File: src/rtl/lift_scan_scheduler.sv
// lift_scan_scheduler: SCAN-order scheduler for one elevator car with
// floor-to-floor travel pacing, door dwell and an overweight door hold.
module lift_scan_scheduler #(
    parameter int FLOORS       = 8,
    parameter int TRAVEL_CYC   = 4,
    parameter int DOOR_CYC     = 6,
    parameter int WEIGHT_LIMIT = 899
) (
    input  logic        clk_i,
    input  logic        rst_i,
    input  logic        req_valid_i,
    input  logic [2:0]  req_floor_i,
    input  logic [10:0] weight_i,
    output logic [2:0]  out_floor_o,
    output logic [1:0]  direction_o,
    output logic        door_open_o,
    output logic        complete_o,
    output logic        over_weight_o,
    output logic [7:0]  pending_o
);
    typedef enum logic [1:0] {S_IDLE, S_MOVE, S_DOOR} state_e;

    localparam logic [1:0]  DIR_NONE  = 2'd0;
    localparam logic [1:0]  DIR_UP    = 2'd1;
    localparam logic [1:0]  DIR_DN    = 2'd2;
    localparam logic [7:0]  TRAVEL_LD = 8'(TRAVEL_CYC - 1);
    localparam logic [7:0]  DOOR_LD   = 8'(DOOR_CYC - 1);
    localparam logic [3:0]  FLOOR_CNT = 4'(FLOORS);
    localparam logic [10:0] WLIM      = 11'(WEIGHT_LIMIT);

    state_e      state_q, state_d;
    logic [2:0]  floor_q, floor_d;
    logic [1:0]  dir_q, dir_d;
    logic        last_up_q, last_up_d;
    logic        door_q, door_d;
    logic        cmpl_q, cmpl_d;
    logic        ow_q, ow_d;
    logic [7:0]  pend_q, pend_d;
    logic [7:0]  tcnt_q, tcnt_d;
    logic [7:0]  dcnt_q, dcnt_d;

    logic        ahead_up, ahead_dn, go_up;
    logic        req_ok, same_req, arrive;
    logic [2:0]  step_floor;

    always_comb begin
        ahead_up = 1'b0;
        ahead_dn = 1'b0;
        for (int i = 0; i < 8; i++) begin
            if (pend_q[i] && (i > int'(floor_q))) ahead_up = 1'b1;
            if (pend_q[i] && (i < int'(floor_q))) ahead_dn = 1'b1;
        end
    end

    // Keep sweeping in last_dir while anything lies ahead, else reverse.
    assign go_up      = last_up_q ? ahead_up : !ahead_dn;
    assign step_floor = (dir_q == DIR_UP) ? floor_q + 3'd1 : floor_q - 3'd1;
    assign req_ok     = req_valid_i && ({1'b0, req_floor_i} < FLOOR_CNT);
    assign same_req   = req_ok && (state_q == S_DOOR) && (req_floor_i == floor_q);
    assign arrive     = (tcnt_q == '0) && pend_q[step_floor];

    always_ff @(posedge clk_i) begin
        if (rst_i) begin
            state_q   <= S_IDLE;
            floor_q   <= '0;
            dir_q     <= DIR_NONE;
            last_up_q <= 1'b1;
            door_q    <= 1'b0;
            cmpl_q    <= 1'b0;
            ow_q      <= 1'b0;
            pend_q    <= '0;
            tcnt_q    <= '0;
            dcnt_q    <= '0;
        end else begin
            state_q   <= state_d;
            floor_q   <= floor_d;
            dir_q     <= dir_d;
            last_up_q <= last_up_d;
            door_q    <= door_d;
            cmpl_q    <= cmpl_d;
            ow_q      <= ow_d;
            pend_q    <= pend_d;
            tcnt_q    <= tcnt_d;
            dcnt_q    <= dcnt_d;
        end
    end

    always_comb begin
        state_d = state_q;
        unique case (state_q)
            S_IDLE: begin
                if (pend_q[floor_q])          state_d = S_DOOR;
                else if (ahead_up || ahead_dn) state_d = S_MOVE;
            end
            S_MOVE: if (arrive) state_d = S_DOOR;
            S_DOOR: begin
                if (!same_req && !ow_q && (dcnt_q == '0)) state_d = S_IDLE;
            end
            default: state_d = S_IDLE;
        endcase
    end

    always_comb begin
        floor_d   = floor_q;
        dir_d     = dir_q;
        last_up_d = last_up_q;
        door_d    = door_q;
        cmpl_d    = 1'b0;
        ow_d      = weight_i > WLIM;
        pend_d    = pend_q;
        tcnt_d    = tcnt_q;
        dcnt_d    = dcnt_q;
        if (req_ok && !same_req) pend_d[req_floor_i] = 1'b1;
        // Service clears after capture so a same-edge request is absorbed.
        unique case (state_q)
            S_IDLE: begin
                dir_d = DIR_NONE;
                if (state_d == S_DOOR) begin
                    door_d          = 1'b1;
                    cmpl_d          = 1'b1;
                    dcnt_d          = DOOR_LD;
                    pend_d[floor_q] = 1'b0;
                end else if (state_d == S_MOVE) begin
                    dir_d     = go_up ? DIR_UP : DIR_DN;
                    last_up_d = go_up;
                    tcnt_d    = TRAVEL_LD;
                end
            end
            S_MOVE: begin
                if (tcnt_q == '0) begin
                    floor_d = step_floor;
                    tcnt_d  = TRAVEL_LD;
                    if (arrive) begin
                        door_d             = 1'b1;
                        cmpl_d             = 1'b1;
                        dcnt_d             = DOOR_LD;
                        pend_d[step_floor] = 1'b0;
                    end
                end else begin
                    tcnt_d = tcnt_q - 8'd1;
                end
            end
            S_DOOR: begin
                if (same_req || ow_q) begin
                    dcnt_d = DOOR_LD;
                end else if (dcnt_q == '0) begin
                    door_d = 1'b0;
                    dir_d  = DIR_NONE;
                end else begin
                    dcnt_d = dcnt_q - 8'd1;
                end
            end
            default: ;
        endcase
    end

    assign out_floor_o   = floor_q;
    assign direction_o   = dir_q;
    assign door_open_o   = door_q;
    assign complete_o    = cmpl_q;
    assign over_weight_o = ow_q;
    assign pending_o     = pend_q;

endmodule

File: config.mk
export PLATFORM = ihp-sg13g2
export DESIGN_NAME = lift_scan_scheduler
export DESIGN_NICKNAME = d
export VERILOG_FILES = /design/src/rtl/lift_scan_scheduler.sv
export SDC_FILE = /design/constraint.sdc
export NUM_CORES = 1
export LEC_CHECK = 0
export BUFFER_PORTS_ARGS = -buffer_cell sg13g2_buf_2
export CORE_ASPECT_RATIO = 1.1
export CORE_MARGIN = 30
export CORE_UTILIZATION = 37
export CTS_CLUSTER_SIZE = 8
export DETAILED_ROUTE_END_ITERATION = 8
export GPL_ROUTABILITY_DRIVEN = 0
export PLACE_DENSITY_LB_ADDON = 0.08
export SLEW_MARGIN = 25
export SYNTH_ARGS = -nofsm -noshare
export SYNTH_HDL_FRONTEND = slang
export SYNTH_SLANG_ARGS = --single-unit
File: constraint.sdc
create_clock -name clk_i -period 1.95 [get_ports clk_i]
set_input_delay 0.195 -clock clk_i [delete_from_list [all_inputs] [get_ports clk_i]]
set_output_delay 0.195 -clock clk_i [all_outputs]
set_load 0.02 [all_outputs]
==> metrics.csv, run 1 <==
stage,metric,value,unit
setup_path,crit_path_end_kind,flip-flop,
sta,max_fanout_violation_count,0,
synth,post_synth_instance_area,4338,um2
clocking,cts_inserted_buffers,9,
drt,routed_via_count,2357,
global_routing,wire_length_of_the_first_global_routing_pass,15.06,mm
drt,drt_first_iter_violations,140,
clocking,cts.path.max_buffers,2,
floorplanning,tapcell.inserted,0,
finish,nNetsFinal,402,
sta,worstMarginPinSlew,0.2736,ns
sta,finalSetupViolations,0,
global_routing,globalRouteTotalUtil,0.04691,
clocking,cts.sinks,35,
sta,max_freq,584.0,MHz
drt,avgRoutedWirePerCell,24.76,um
finish,area.growth.synth_to_final,16.31,%
placed_design,dp_worst_setup_slack,0.2752,ns
finish,antennaDiodeCount,0,
worst_hold_path,worstHoldPathType,in2reg,
placed_design,total_cell_area_at_the_placement_stage,4888,um2
drt,remaining_drc_errors,0,
power,cellLeakagePower,398.0,nW
synth,synth_sequential_area_ratio,0.3952,
sta,max-slew-margin-rel,0.8909,
finish,fin_area,5046,um2
clocking,cts_clk_pin_slew_worst_paths,0.04,ns
clocking,tritoncts_clock_tree,built,
floorplanning,number_of_standard_cell_rows_in_the_floorplan,29,
setup_path,setup.worst_path.start,out_floor_o[2],
synth,synth_ff_type,dfrbpq_1,
global_routing,number_of_global_route_vias_before_repair,2344,
clocking,clockRootBuffer,buf_4,
floorplanning,start_util,0.3853,
global_routing,grt_start_max_net_pins,9,
synth,ys_types,35,
setup_path,critical_path_arrival,1.83,ns
power,pwr_density_cell,542.9,nW/um2
placed_design,place.detailed.instances,374,
drt,drt_first_pass_iters,4,
floorplanning,die_width,163.2,um
run,drv.max_cap_violation_count,0,
setup_path,cp_max_fo,8,
floorplanning,floorplan.die_area,28330,um2
floorplanning,die-height,173.6,um
synth,synthesis.yosys.warnings,1,
setup_path,critical_path_class,reg2reg,
sta,min_period,1.712,ns
worst_hold_path,worstHoldStart,weight_i[10],
clocking,cts.htree.levels,3,
floorplanning,area_inside_the_core_boundary,11260,um2
placed_design,placement.io_buffers,30,
placed_design,place_hpwl,7.556,mm
clocking,cts_post_setup_buffers_inserted,0,
global_routing,grt_remaining_overflow,0,
clocking,insertion_delay,0.23,ns
clocking,cts_hold_fix_bufs,0,
floorplanning,top_level_ports,33,
global_routing,grt_antenna_before_repair,0,
synth,synth.top_cells.by_area,"dfrbpq_1, nor2_1, a21oi_1",
power,highest_ir_drop_seen_on_vdd,3636,uV
finish,final_cell_count_no_fill,388,
finish,post_route_cells_drive_above_1_share,0.1237,
sta,final_hold_viol_count,0,
run_status,status,"finished, final reports clean",
setup_path,timing.critical_path.from_type,flip-flop,
sta,grt_setup_unrepaired,no,
sta,finalWorstSetupSlack,0.2375,ns
synth,number_of_standard_cells_after_synthesis,297,
drt,detail-route-antenna-nets,0,
clocking,cts_repair_resize_count,0,
synth,synth_top_cells_by_count,"dfrbpq_1, nor2_1, a21oi_1, nand2_1, o21ai_1",
sta,skew,0.006289,ns
synth,yosys.cell_count.top_type,dfrbpq_1,
synth,avgSynthCellArea,14.61,um2
drt,via_per_inst,6.075,
setup_path,rr_startpoint,out_floor_o[2],
setup_path,worstPathRequired,2.07,ns
drt,wl,9.605,mm
synth,total_of_flip_flops_plus_latches_after_synthesis,35,
sta,post-route-period-util,0.8782,
synth,synthDominantAreaCellType,dfrbpq_1,
synth,synth_top_cell_area_share,0.3952,
sta,setup_total_neg_slack,0,ns
sta,final_max_slew_viol_count,0,
==> registers in the layout, indices dropped and copies added, names as in the netlist <==
name and flops:
dcnt_q 8, pending_o 8, tcnt_q 8, out_floor_o 3
direction_o 2, state_q 2, complete_o 1, door_open_o 1
last_up_q 1, over_weight_o 1
==> critical path, cell delays in order, from the launching register on <==
cell and delay [ns]:
dfrbpq_1 0.31, buf_1 0.21, inv_1 0.14, a221oi_1 0.17, nor2_1 0.06, nor3_1 0.20, a21oi_2 0.13, buf_2 0.15
nand3b_1 0.12, and3_1 0.10
==> cell usage in the layout, fill, tap and decap left out, drive strengths merged, types with 9 or more instances in the layout <==
cell type,count
nand2,25
o21ai,22
a221oi,15
buf,66
nor2b,11
a21oi,26
or2,9
inv,21
nand3,13
nor3,10
and2,15
nor2,32
dfrbpq,35
tiehi,35
==> through the flow <==
step	hold WS, ns	util	total power [mW]
after floorplan	0.2583	-	2.086
after global placement	0.2728	0.4341	2.379
after detailed placement	0.2778	0.4341	2.382
after CTS	0.1230	0.4481	2.759
after global routing	0.1132	0.4481	2.919
final	0.1313	0.4481	2.739
==> layout make-up <==
type                            instances  area [um2]
Timing Repair Buffer                   57       471.7
Fill cell                             737        6214
Inverter                               16       87.09
Sequential cell                        35        1715
Clock inverter                          5       27.22
Clock buffer                            9       130.6
Multi-Input combinational cell        231        2361
Tie cell                               35       254.0
==> metal layers <==
layer	share of wire	vias to the layer above	GRT usage	routed length [um]
Metal5	0	-	0	0
Metal4	0.028	0	0	265
Metal3	0.43	54	0.07168	4099
Metal2	0.55	1073	0.1208	5240
Metal1	-	1230	-	-
==> path summary, 6_finish.rpt <==
path	depth (start not counted)	slack, ns	endpoint
setup / recovery	9	0.24	state_q[0]
hold reg to reg	2	0.29	dcnt_q[7]
setup reg to reg	9	0.24	state_q[0]
hold / removal	3	0.13	over_weight_o
==> power by group <==
part / internal [mW] / switching (mW)
logic: 0.454 / 0.657
clock network: 0.177 / 0.186
registers: 1.16 / 0.105
total: 1.79 / 0.947
==> cells by family (layout without fill, tap and decap cells) <==
kind of cell	Yosys count	in the layout	share of synthesized area
xor+xnor	7	7	0.02342
buf+inv	30	87	0.05897
flops	35	35	0.3952
compound gates	68	68	0.1652
other cells	1	35	0.001673
mux	10	10	0.05144
simple gates	146	146	0.3041
No activity file was read; power rests on OpenSTA's default activity.
==> run 2, diff against run 1 <==
--- a/config.mk
+++ b/config.mk
@@ -7,4 +7,6 @@
 export LEC_CHECK = 0
 export BUFFER_PORTS_ARGS = -buffer_cell sg13g2_buf_2
+export CELL_PAD_IN_SITES_DETAIL_PLACEMENT = 0
+export CELL_PAD_IN_SITES_GLOBAL_PLACEMENT = 1
 export CORE_ASPECT_RATIO = 1.1
 export CORE_MARGIN = 30
@@ -14,5 +16,4 @@
 export GPL_ROUTABILITY_DRIVEN = 0
 export PLACE_DENSITY_LB_ADDON = 0.08
-export SLEW_MARGIN = 25
 export SYNTH_ARGS = -nofsm -noshare
 export SYNTH_HDL_FRONTEND = slang
==> constraint.sdc (replaced) <==
create_clock -name clk_i -period 1.95 [get_ports clk_i]
set_input_delay 0.0975 -clock clk_i [delete_from_list [all_inputs] [get_ports clk_i]]
set_output_delay 0.0975 -clock clk_i [all_outputs]
set_load 0.02 [all_outputs]
==> metrics.csv, run 2 (synthesized netlist as in run 1, its figures left out) <==
stage,metric,value,unit,change
placed_design,place.detailed.instances,369,,-1.3%
floorplanning,floorplan.die_area,28330,um2,unchanged
sta,finalSetupViolations,0,,unchanged
sta,skew,0.005711,ns,-0.0005780 ns
power,cellLeakagePower,404.5,nW,+1.6%
setup_path,cp_slowest_cell,dfrbpq_1,,
drt,drt_first_pass_iters,4,,unchanged
finish,layout_common_cells,"dfrbpq_1, tiehi, nor2_1",,
setup_path,path_buf_inv,3,,unchanged
sta,worstMarginPinSlew,0.4242,ns,+0.1506 ns
setup_path,worstReg2RegEnd,dcnt_q[6],,
setup_path,timing.critical_path.from_type,flip-flop,,
sta,max_freq,587.7,MHz,+0.64%
floorplanning,area_inside_the_core_boundary,11260,um2,unchanged
setup_path,cp_max_fo,8,,unchanged
drt,detail-route-antenna-nets,0,,unchanged
run,drv.max_cap_violation_count,0,,unchanged
floorplanning,die_width,163.2,um,unchanged
sta,final_hold_viol_count,0,,unchanged
global_routing,wire_length_of_the_first_global_routing_pass,14.94,mm,-0.81%
power,power.combinational.fraction,0.391,,-0.014
clocking,cts_hold_fix_bufs,0,,unchanged
power,power.share.switching,0.3385,,-0.007387
setup_path,worst_path_dominant_cell_family,buffers and inverters,,
sta,setup_total_neg_slack,0,ns,unchanged
sta,min_period,1.702,ns,-0.01090 ns
clocking,tritoncts_clock_tree,built,,
setup_path,worst-r2r-cell-count,10,,+1
setup_path,critical_path_class,reg2reg,,
sta,max_fanout_violation_count,0,,unchanged
global_routing,globalRouteTotalUtil,0.04660,,-0.0003114
power,highest_ir_drop_seen_on_vdd,7268,uV,+100%
finish,final_cell_count_no_fill,383,,-1.3%
power,finalPower,2.686,mW,-1.9%
global_routing,grt_remaining_overflow,0,,unchanged
clocking,cts.htree.levels,3,,unchanged
floorplanning,tapcell.inserted,0,,unchanged
clocking,cts.path.max_buffers,2,,unchanged
floorplanning,die-height,173.6,um,unchanged
setup_path,worstPathCellList,buf_1 > mux4_1 > mux2_2 > and2_1 > a21oi_1 > nand3_1 > buf_1 > buf_2 > and2_1 > nor3_1,,
drt,drt_first_iter_violations,107,,-24%
power,power_switching,0.9092,mW,-4.0%
clocking,cts.sinks,35,,unchanged
drt,wl,9.461,mm,-1.5%
setup_path,critPathCapture,dcnt_q[6],,
sta,post-route-period-util,0.8726,,-0.005588
power,power.internal,1.776,mW,-0.83%
setup_path,crit_path_end_kind,flip-flop,,
setup_path,worstPathRequired,2.04,ns,-0.03 ns
drt,remaining_drc_errors,0,,unchanged
power,clock_share_of_power,0.132,,about the same
sta,final_max_slew_viol_count,0,,unchanged
clocking,insertion_delay,0.23,ns,about the same
drt,wl_metal3,4.215,mm,+2.8%
setup_path,reg2reg_setup_slack,0.25,ns,about the same
floorplanning,top_level_ports,33,,unchanged
finish,area.growth.synth_to_final,15.43,%,
drt,top_layer_used,Metal4,,
finish,nNetsFinal,397,,-1.2%
clocking,cts_inserted_buffers,9,,unchanged
drt,drt-metal2-wl,5.020,mm,-4.2%
finish,post_route_cells_drive_above_1_share,0.1227,,-0.0009959
clocking,cts_repair_resize_count,0,,unchanged
global_routing,number_of_global_route_vias_before_repair,2327,,-0.73%
setup_path,rr_startpoint,out_floor_o[0],,
setup_path,cp.depth,10,,+1
floorplanning,number_of_standard_cell_rows_in_the_floorplan,29,,unchanged
clocking,clockRootBuffer,buf_4,,
drt,via_per_inst,5.867,,-3.4%
drt,metal4_length,225,um,-15%
clocking,cts_post_setup_buffers_inserted,0,,unchanged
global_routing,grt_start_max_net_pins,9,,unchanged
worst_hold_path,worstHoldPathType,in2reg,,
setup_path,slowest_delay,0.29,ns,-0.02 ns
sta,max-slew-margin-rel,0.8308,,-0.06007
power,p_seq_frac,0.476,,+0.014
clocking,cts_clk_pin_slew_worst_paths,0.04,ns,about the same
floorplanning,start_util,0.3853,,unchanged
drt,routed_via_count,2247,,-4.7%
finish,filler_cell_count,720,,-2.3%
power,pwr_density_cell,536.4,nW/um2,-1.2%
drt,avgRoutedWirePerCell,24.70,um,-0.21%
global_routing,grt_antenna_before_repair,0,,unchanged
placed_design,placement.io_buffers,30,,unchanged
sta,grt_setup_unrepaired,no,,
setup_path,setup.worst_path.start,out_floor_o[0],,
run_status,status,"finished, final reports clean",,
setup_path,critical_path_arrival,1.79,ns,-0.04 ns
placed_design,place_hpwl,7.578,mm,+0.28%
finish,antennaDiodeCount,0,,unchanged
worst_hold_path,timing.hold.worst_path_depth,3,,unchanged
[run 2: worst min path at each step]
stage / start / to / slack, ns
after floorplan: weight_i[10] / over_weight_o / 0.20
after global placement: weight_i[10] / over_weight_o / 0.27
after detailed placement: weight_i[10] / over_weight_o / 0.27
after CTS: weight_i[10] / over_weight_o / 0.03
after global routing: weight_i[10] / over_weight_o / 0.02
final: weight_i[10] / over_weight_o / 0.04
[run 2: layout make-up]
class                   instances  area [um2]  area share
clock buffers                   9       130.6     0.02609
clock inverters                 5       27.22    0.005435
inverters                      16       87.09     0.01739
multi-input cells             231        2361      0.4714
flip-flops and latches         35        1715      0.3424
tie cells                      35       254.0     0.05072
repair buffers                 52       433.6     0.08659
[run 2: worst reg2reg max path, stage delays in order (launching register included)]
cell and delay (ns):
dfrbpq_1 0.29, buf_1 0.22, mux4_1 0.19, mux2_2 0.15, and2_1 0.09, a21oi_1 0.07
nand3_1 0.12, buf_1 0.13, buf_2 0.12, and2_1 0.08, nor3_1 0.09
[run 2: layer usage]
layer,global-route usage,vias to the layer above
Metal2,0.1139,996
Metal3,0.07602,34
Metal5,0,-
Metal1,-,1217
Metal4,0,0
[run 2: power groups by stage]
stage	registers [mW]	logic (mW)	clock network [mW]
2_1_floorplan	1.27	0.816	0
4_1_cts	1.28	1.06	0.369
6_report	1.28	1.05	0.356
3_5_place_dp	1.29	1.05	0
5_1_grt	1.29	1.17	0.398
3_3_place_gp	1.29	1.06	0
[run 2: metrics by stage]
stage	area, um2	util	hold WS [ns]	setup slack [ns]
floorplan	4585	-	0.2008	0.4886
global placement	4850	0.4307	0.2678	0.2532
detailed placement	4850	0.4307	0.2708	0.2602
CTS	5008	0.4447	0.02623	0.2447
global route	5008	0.4447	0.02177	0.1153
finish	5008	0.4447	0.03708	0.2484
==> run 3, diff against run 2 <==
Clock period 1.95 ns to 2.2 ns, I/O delays scaled along.
==> metrics.csv, run 3 (synthesized netlist as in run 1, its figures left out) <==
stage,metric,value,unit,change
finish,nNetsFinal,399,,+0.50%
global_routing,wire_length_of_the_first_global_routing_pass,15.25,mm,+2.1%
setup_path,worst-r2r-cell-count,9,,-1
power,highest_ir_drop_seen_on_vdd,5239,uV,-28%
worst_hold_path,worstHoldPathType,in2reg,,
finish,post_route_cells_drive_above_1_share,0.1221,,-0.0006375
worst_hold_path,endpoint_of_the_worst_hold_timing_path,over_weight_o,,
worst_hold_path,worstHoldStart,weight_i[10],,
power,cellLeakagePower,400.1,nW,-1.1%
global_routing,grt_start_max_net_pins,9,,unchanged
clocking,cts.sinks,35,,unchanged
sta,skew,0.005223,ns,-0.0004873 ns
floorplanning,die-height,173.6,um,unchanged
setup_path,rr_startpoint,out_floor_o[0],,
floorplanning,area_inside_the_core_boundary,11260,um2,unchanged
setup_path,critical_path_arrival,1.84,ns,+0.05 ns
finish,register_area,1715,um2,unchanged
finish,filler_cell_count,725,,+0.69%
drt,routed_via_count,2296,,+2.2%
finish,area.growth.synth_to_final,15.89,%,
drt,via_per_inst,5.964,,+1.6%
power,pwr_density_cell,478.4,nW/um2,-11%
placed_design,total_cell_area_at_the_placement_stage,4870,um2,+0.41%
setup_path,reg2reg_setup_slack,0.46,ns,+0.21 ns
sta,finalSetupViolations,0,,unchanged
clocking,tritoncts_clock_tree,built,,
sta,min_period,1.740,ns,+0.03813 ns
clocking,clockRootBuffer,buf_4,,
clocking,insertion_delay,0.23,ns,about the same
run,drv.max_cap_violation_count,0,,unchanged
clocking,cts_clk_pin_slew_worst_paths,0.04,ns,about the same
finish,layout_common_cells,"dfrbpq_1, tiehi, nor2_1",,
clocking,cts.htree.levels,3,,unchanged
clocking,cts_hold_fix_bufs,0,,unchanged
clocking,cts_post_setup_buffers_inserted,0,,unchanged
sta,worstMarginPinSlew,0.3674,ns,-0.05687 ns
sta,worst_hold_slack,0.04879,ns,+0.01171 ns
sta,max_freq,574.8,MHz,-2.2%
drt,remaining_drc_errors,0,,unchanged
placed_design,place_hpwl,7.678,mm,+1.3%
sta,post-route-period-util,0.7908,,-0.08183
drt,avgRoutedWirePerCell,25.19,um,+2.0%
floorplanning,die_width,163.2,um,unchanged
clocking,cts_inserted_buffers,9,,unchanged
finish,multi_input_area,2361,um2,unchanged
global_routing,number_of_global_route_vias_before_repair,2358,,+1.3%
global_routing,grt_antenna_before_repair,0,,unchanged
setup_path,crit_path_end_kind,flip-flop,,
sta,final_hold_viol_count,0,,unchanged
sta,final_max_slew_viol_count,0,,unchanged
setup_path,timing.critical_path.from_type,flip-flop,,
sta,max-slew-margin-rel,0.8535,,+0.02268
floorplanning,floorplan.die_area,28330,um2,unchanged
finish,fin_area,5028,um2,+0.40%
clocking,cts_repair_resize_count,0,,unchanged
run_status,status,"finished, final reports clean",,
sta,grt_setup_unrepaired,no,,
drt,drt_first_pass_iters,4,,unchanged
clocking,cts.path.max_buffers,2,,unchanged
sta,setup_total_neg_slack,0,ns,unchanged
worst_hold_path,timing.hold.worst_path_depth,3,,unchanged
global_routing,grt_remaining_overflow,0,,unchanged
setup_path,worstPathRequired,2.31,ns,+0.27 ns
finish,fin_util,0.4465,,+0.001772
setup_path,cp_max_fo,8,,unchanged
setup_path,worstReg2RegEnd,tcnt_q[1],,
global_routing,globalRouteTotalUtil,0.04788,,+0.001280
floorplanning,number_of_standard_cell_rows_in_the_floorplan,29,,unchanged
drt,detail-route-antenna-nets,0,,unchanged
setup_path,critical_path_class,reg2reg,,
floorplanning,tapcell.inserted,0,,unchanged
finish,antennaDiodeCount,0,,unchanged
floorplanning,top_level_ports,33,,unchanged
drt,drt_first_iter_violations,130,,+21%
drt,wl,9.700,mm,+2.5%
sta,max_fanout_violation_count,0,,unchanged
floorplanning,start_util,0.3853,,unchanged
placed_design,placement.io_buffers,30,,unchanged
-- run 3: cell types whose count changed in the layout (fill, tap and decap cells not counted), sizes merged --
cell and delta:
buf +2
-- run 3: per-stage QoR --
step / total power, mW / std cells / worst slack, ns
CTS: 2.419 / 385 / 0.4522
global placement: 2.095 / 371 / 0.4753
detailed placement: 2.090 / 371 / 0.4784
floorplan: 1.849 / 331 / 0.7386
global route: 2.551 / 385 / 0.2982
finish: 2.405 / 385 / 0.4603
-- run 3: how the worst max path moves through the flow --
stage,endpoint,cells after the start,slack [ns],startpoint
after global routing,dcnt_q[6],11,0.30,out_floor_o[2]
after global placement,tcnt_q[1],9,0.48,out_floor_o[0]
after floorplan,pending_o[3],8,0.74,dcnt_q[0]
after detailed placement,dcnt_q[6],11,0.48,out_floor_o[2]
final,tcnt_q[1],9,0.46,out_floor_o[0]
after CTS,dcnt_q[6],11,0.45,out_floor_o[2]
-- run 3: worst max-delay path, stage by stage (launching register included) --
cell	delay (ns)
dfrbpq_1	0.30
buf_1	0.18
nor2b_1	0.10
o21ai_1	0.11
a21oi_1	0.08
nor3_1	0.31
a21oi_2	0.18
buf_1	0.16
o21ai_1	0.11
a221oi_1	0.10
-- run 3: cell type report --
| cell class | count | area share |
|---|---|---|
| tie | 35 | 0.05052 |
| timing repair buffer | 54 | 0.09022 |
| multi-input combinational | 231 | 0.4695 |
| clock buffer | 9 | 0.02598 |
| inverter | 16 | 0.01732 |
| sequential | 35 | 0.3410 |
| clock inverter | 5 | 0.005413 |
-- run 3: layer usage --
layer / share of wire / GRT usage / wire length [um]
Metal5: 0 / 0 / 0
Metal3: 0.46 / 0.07912 / 4436
Metal4: 0.012 / 0 / 118
Metal2: 0.53 / 0.1158 / 5145
-- run 3: where the power goes --
group | internal [mW] | switching, mW
clock | 0.157 | 0.163
combinational | 0.395 | 0.561
sequential | 1.03 | 0.0992
total | 1.58 | 0.824
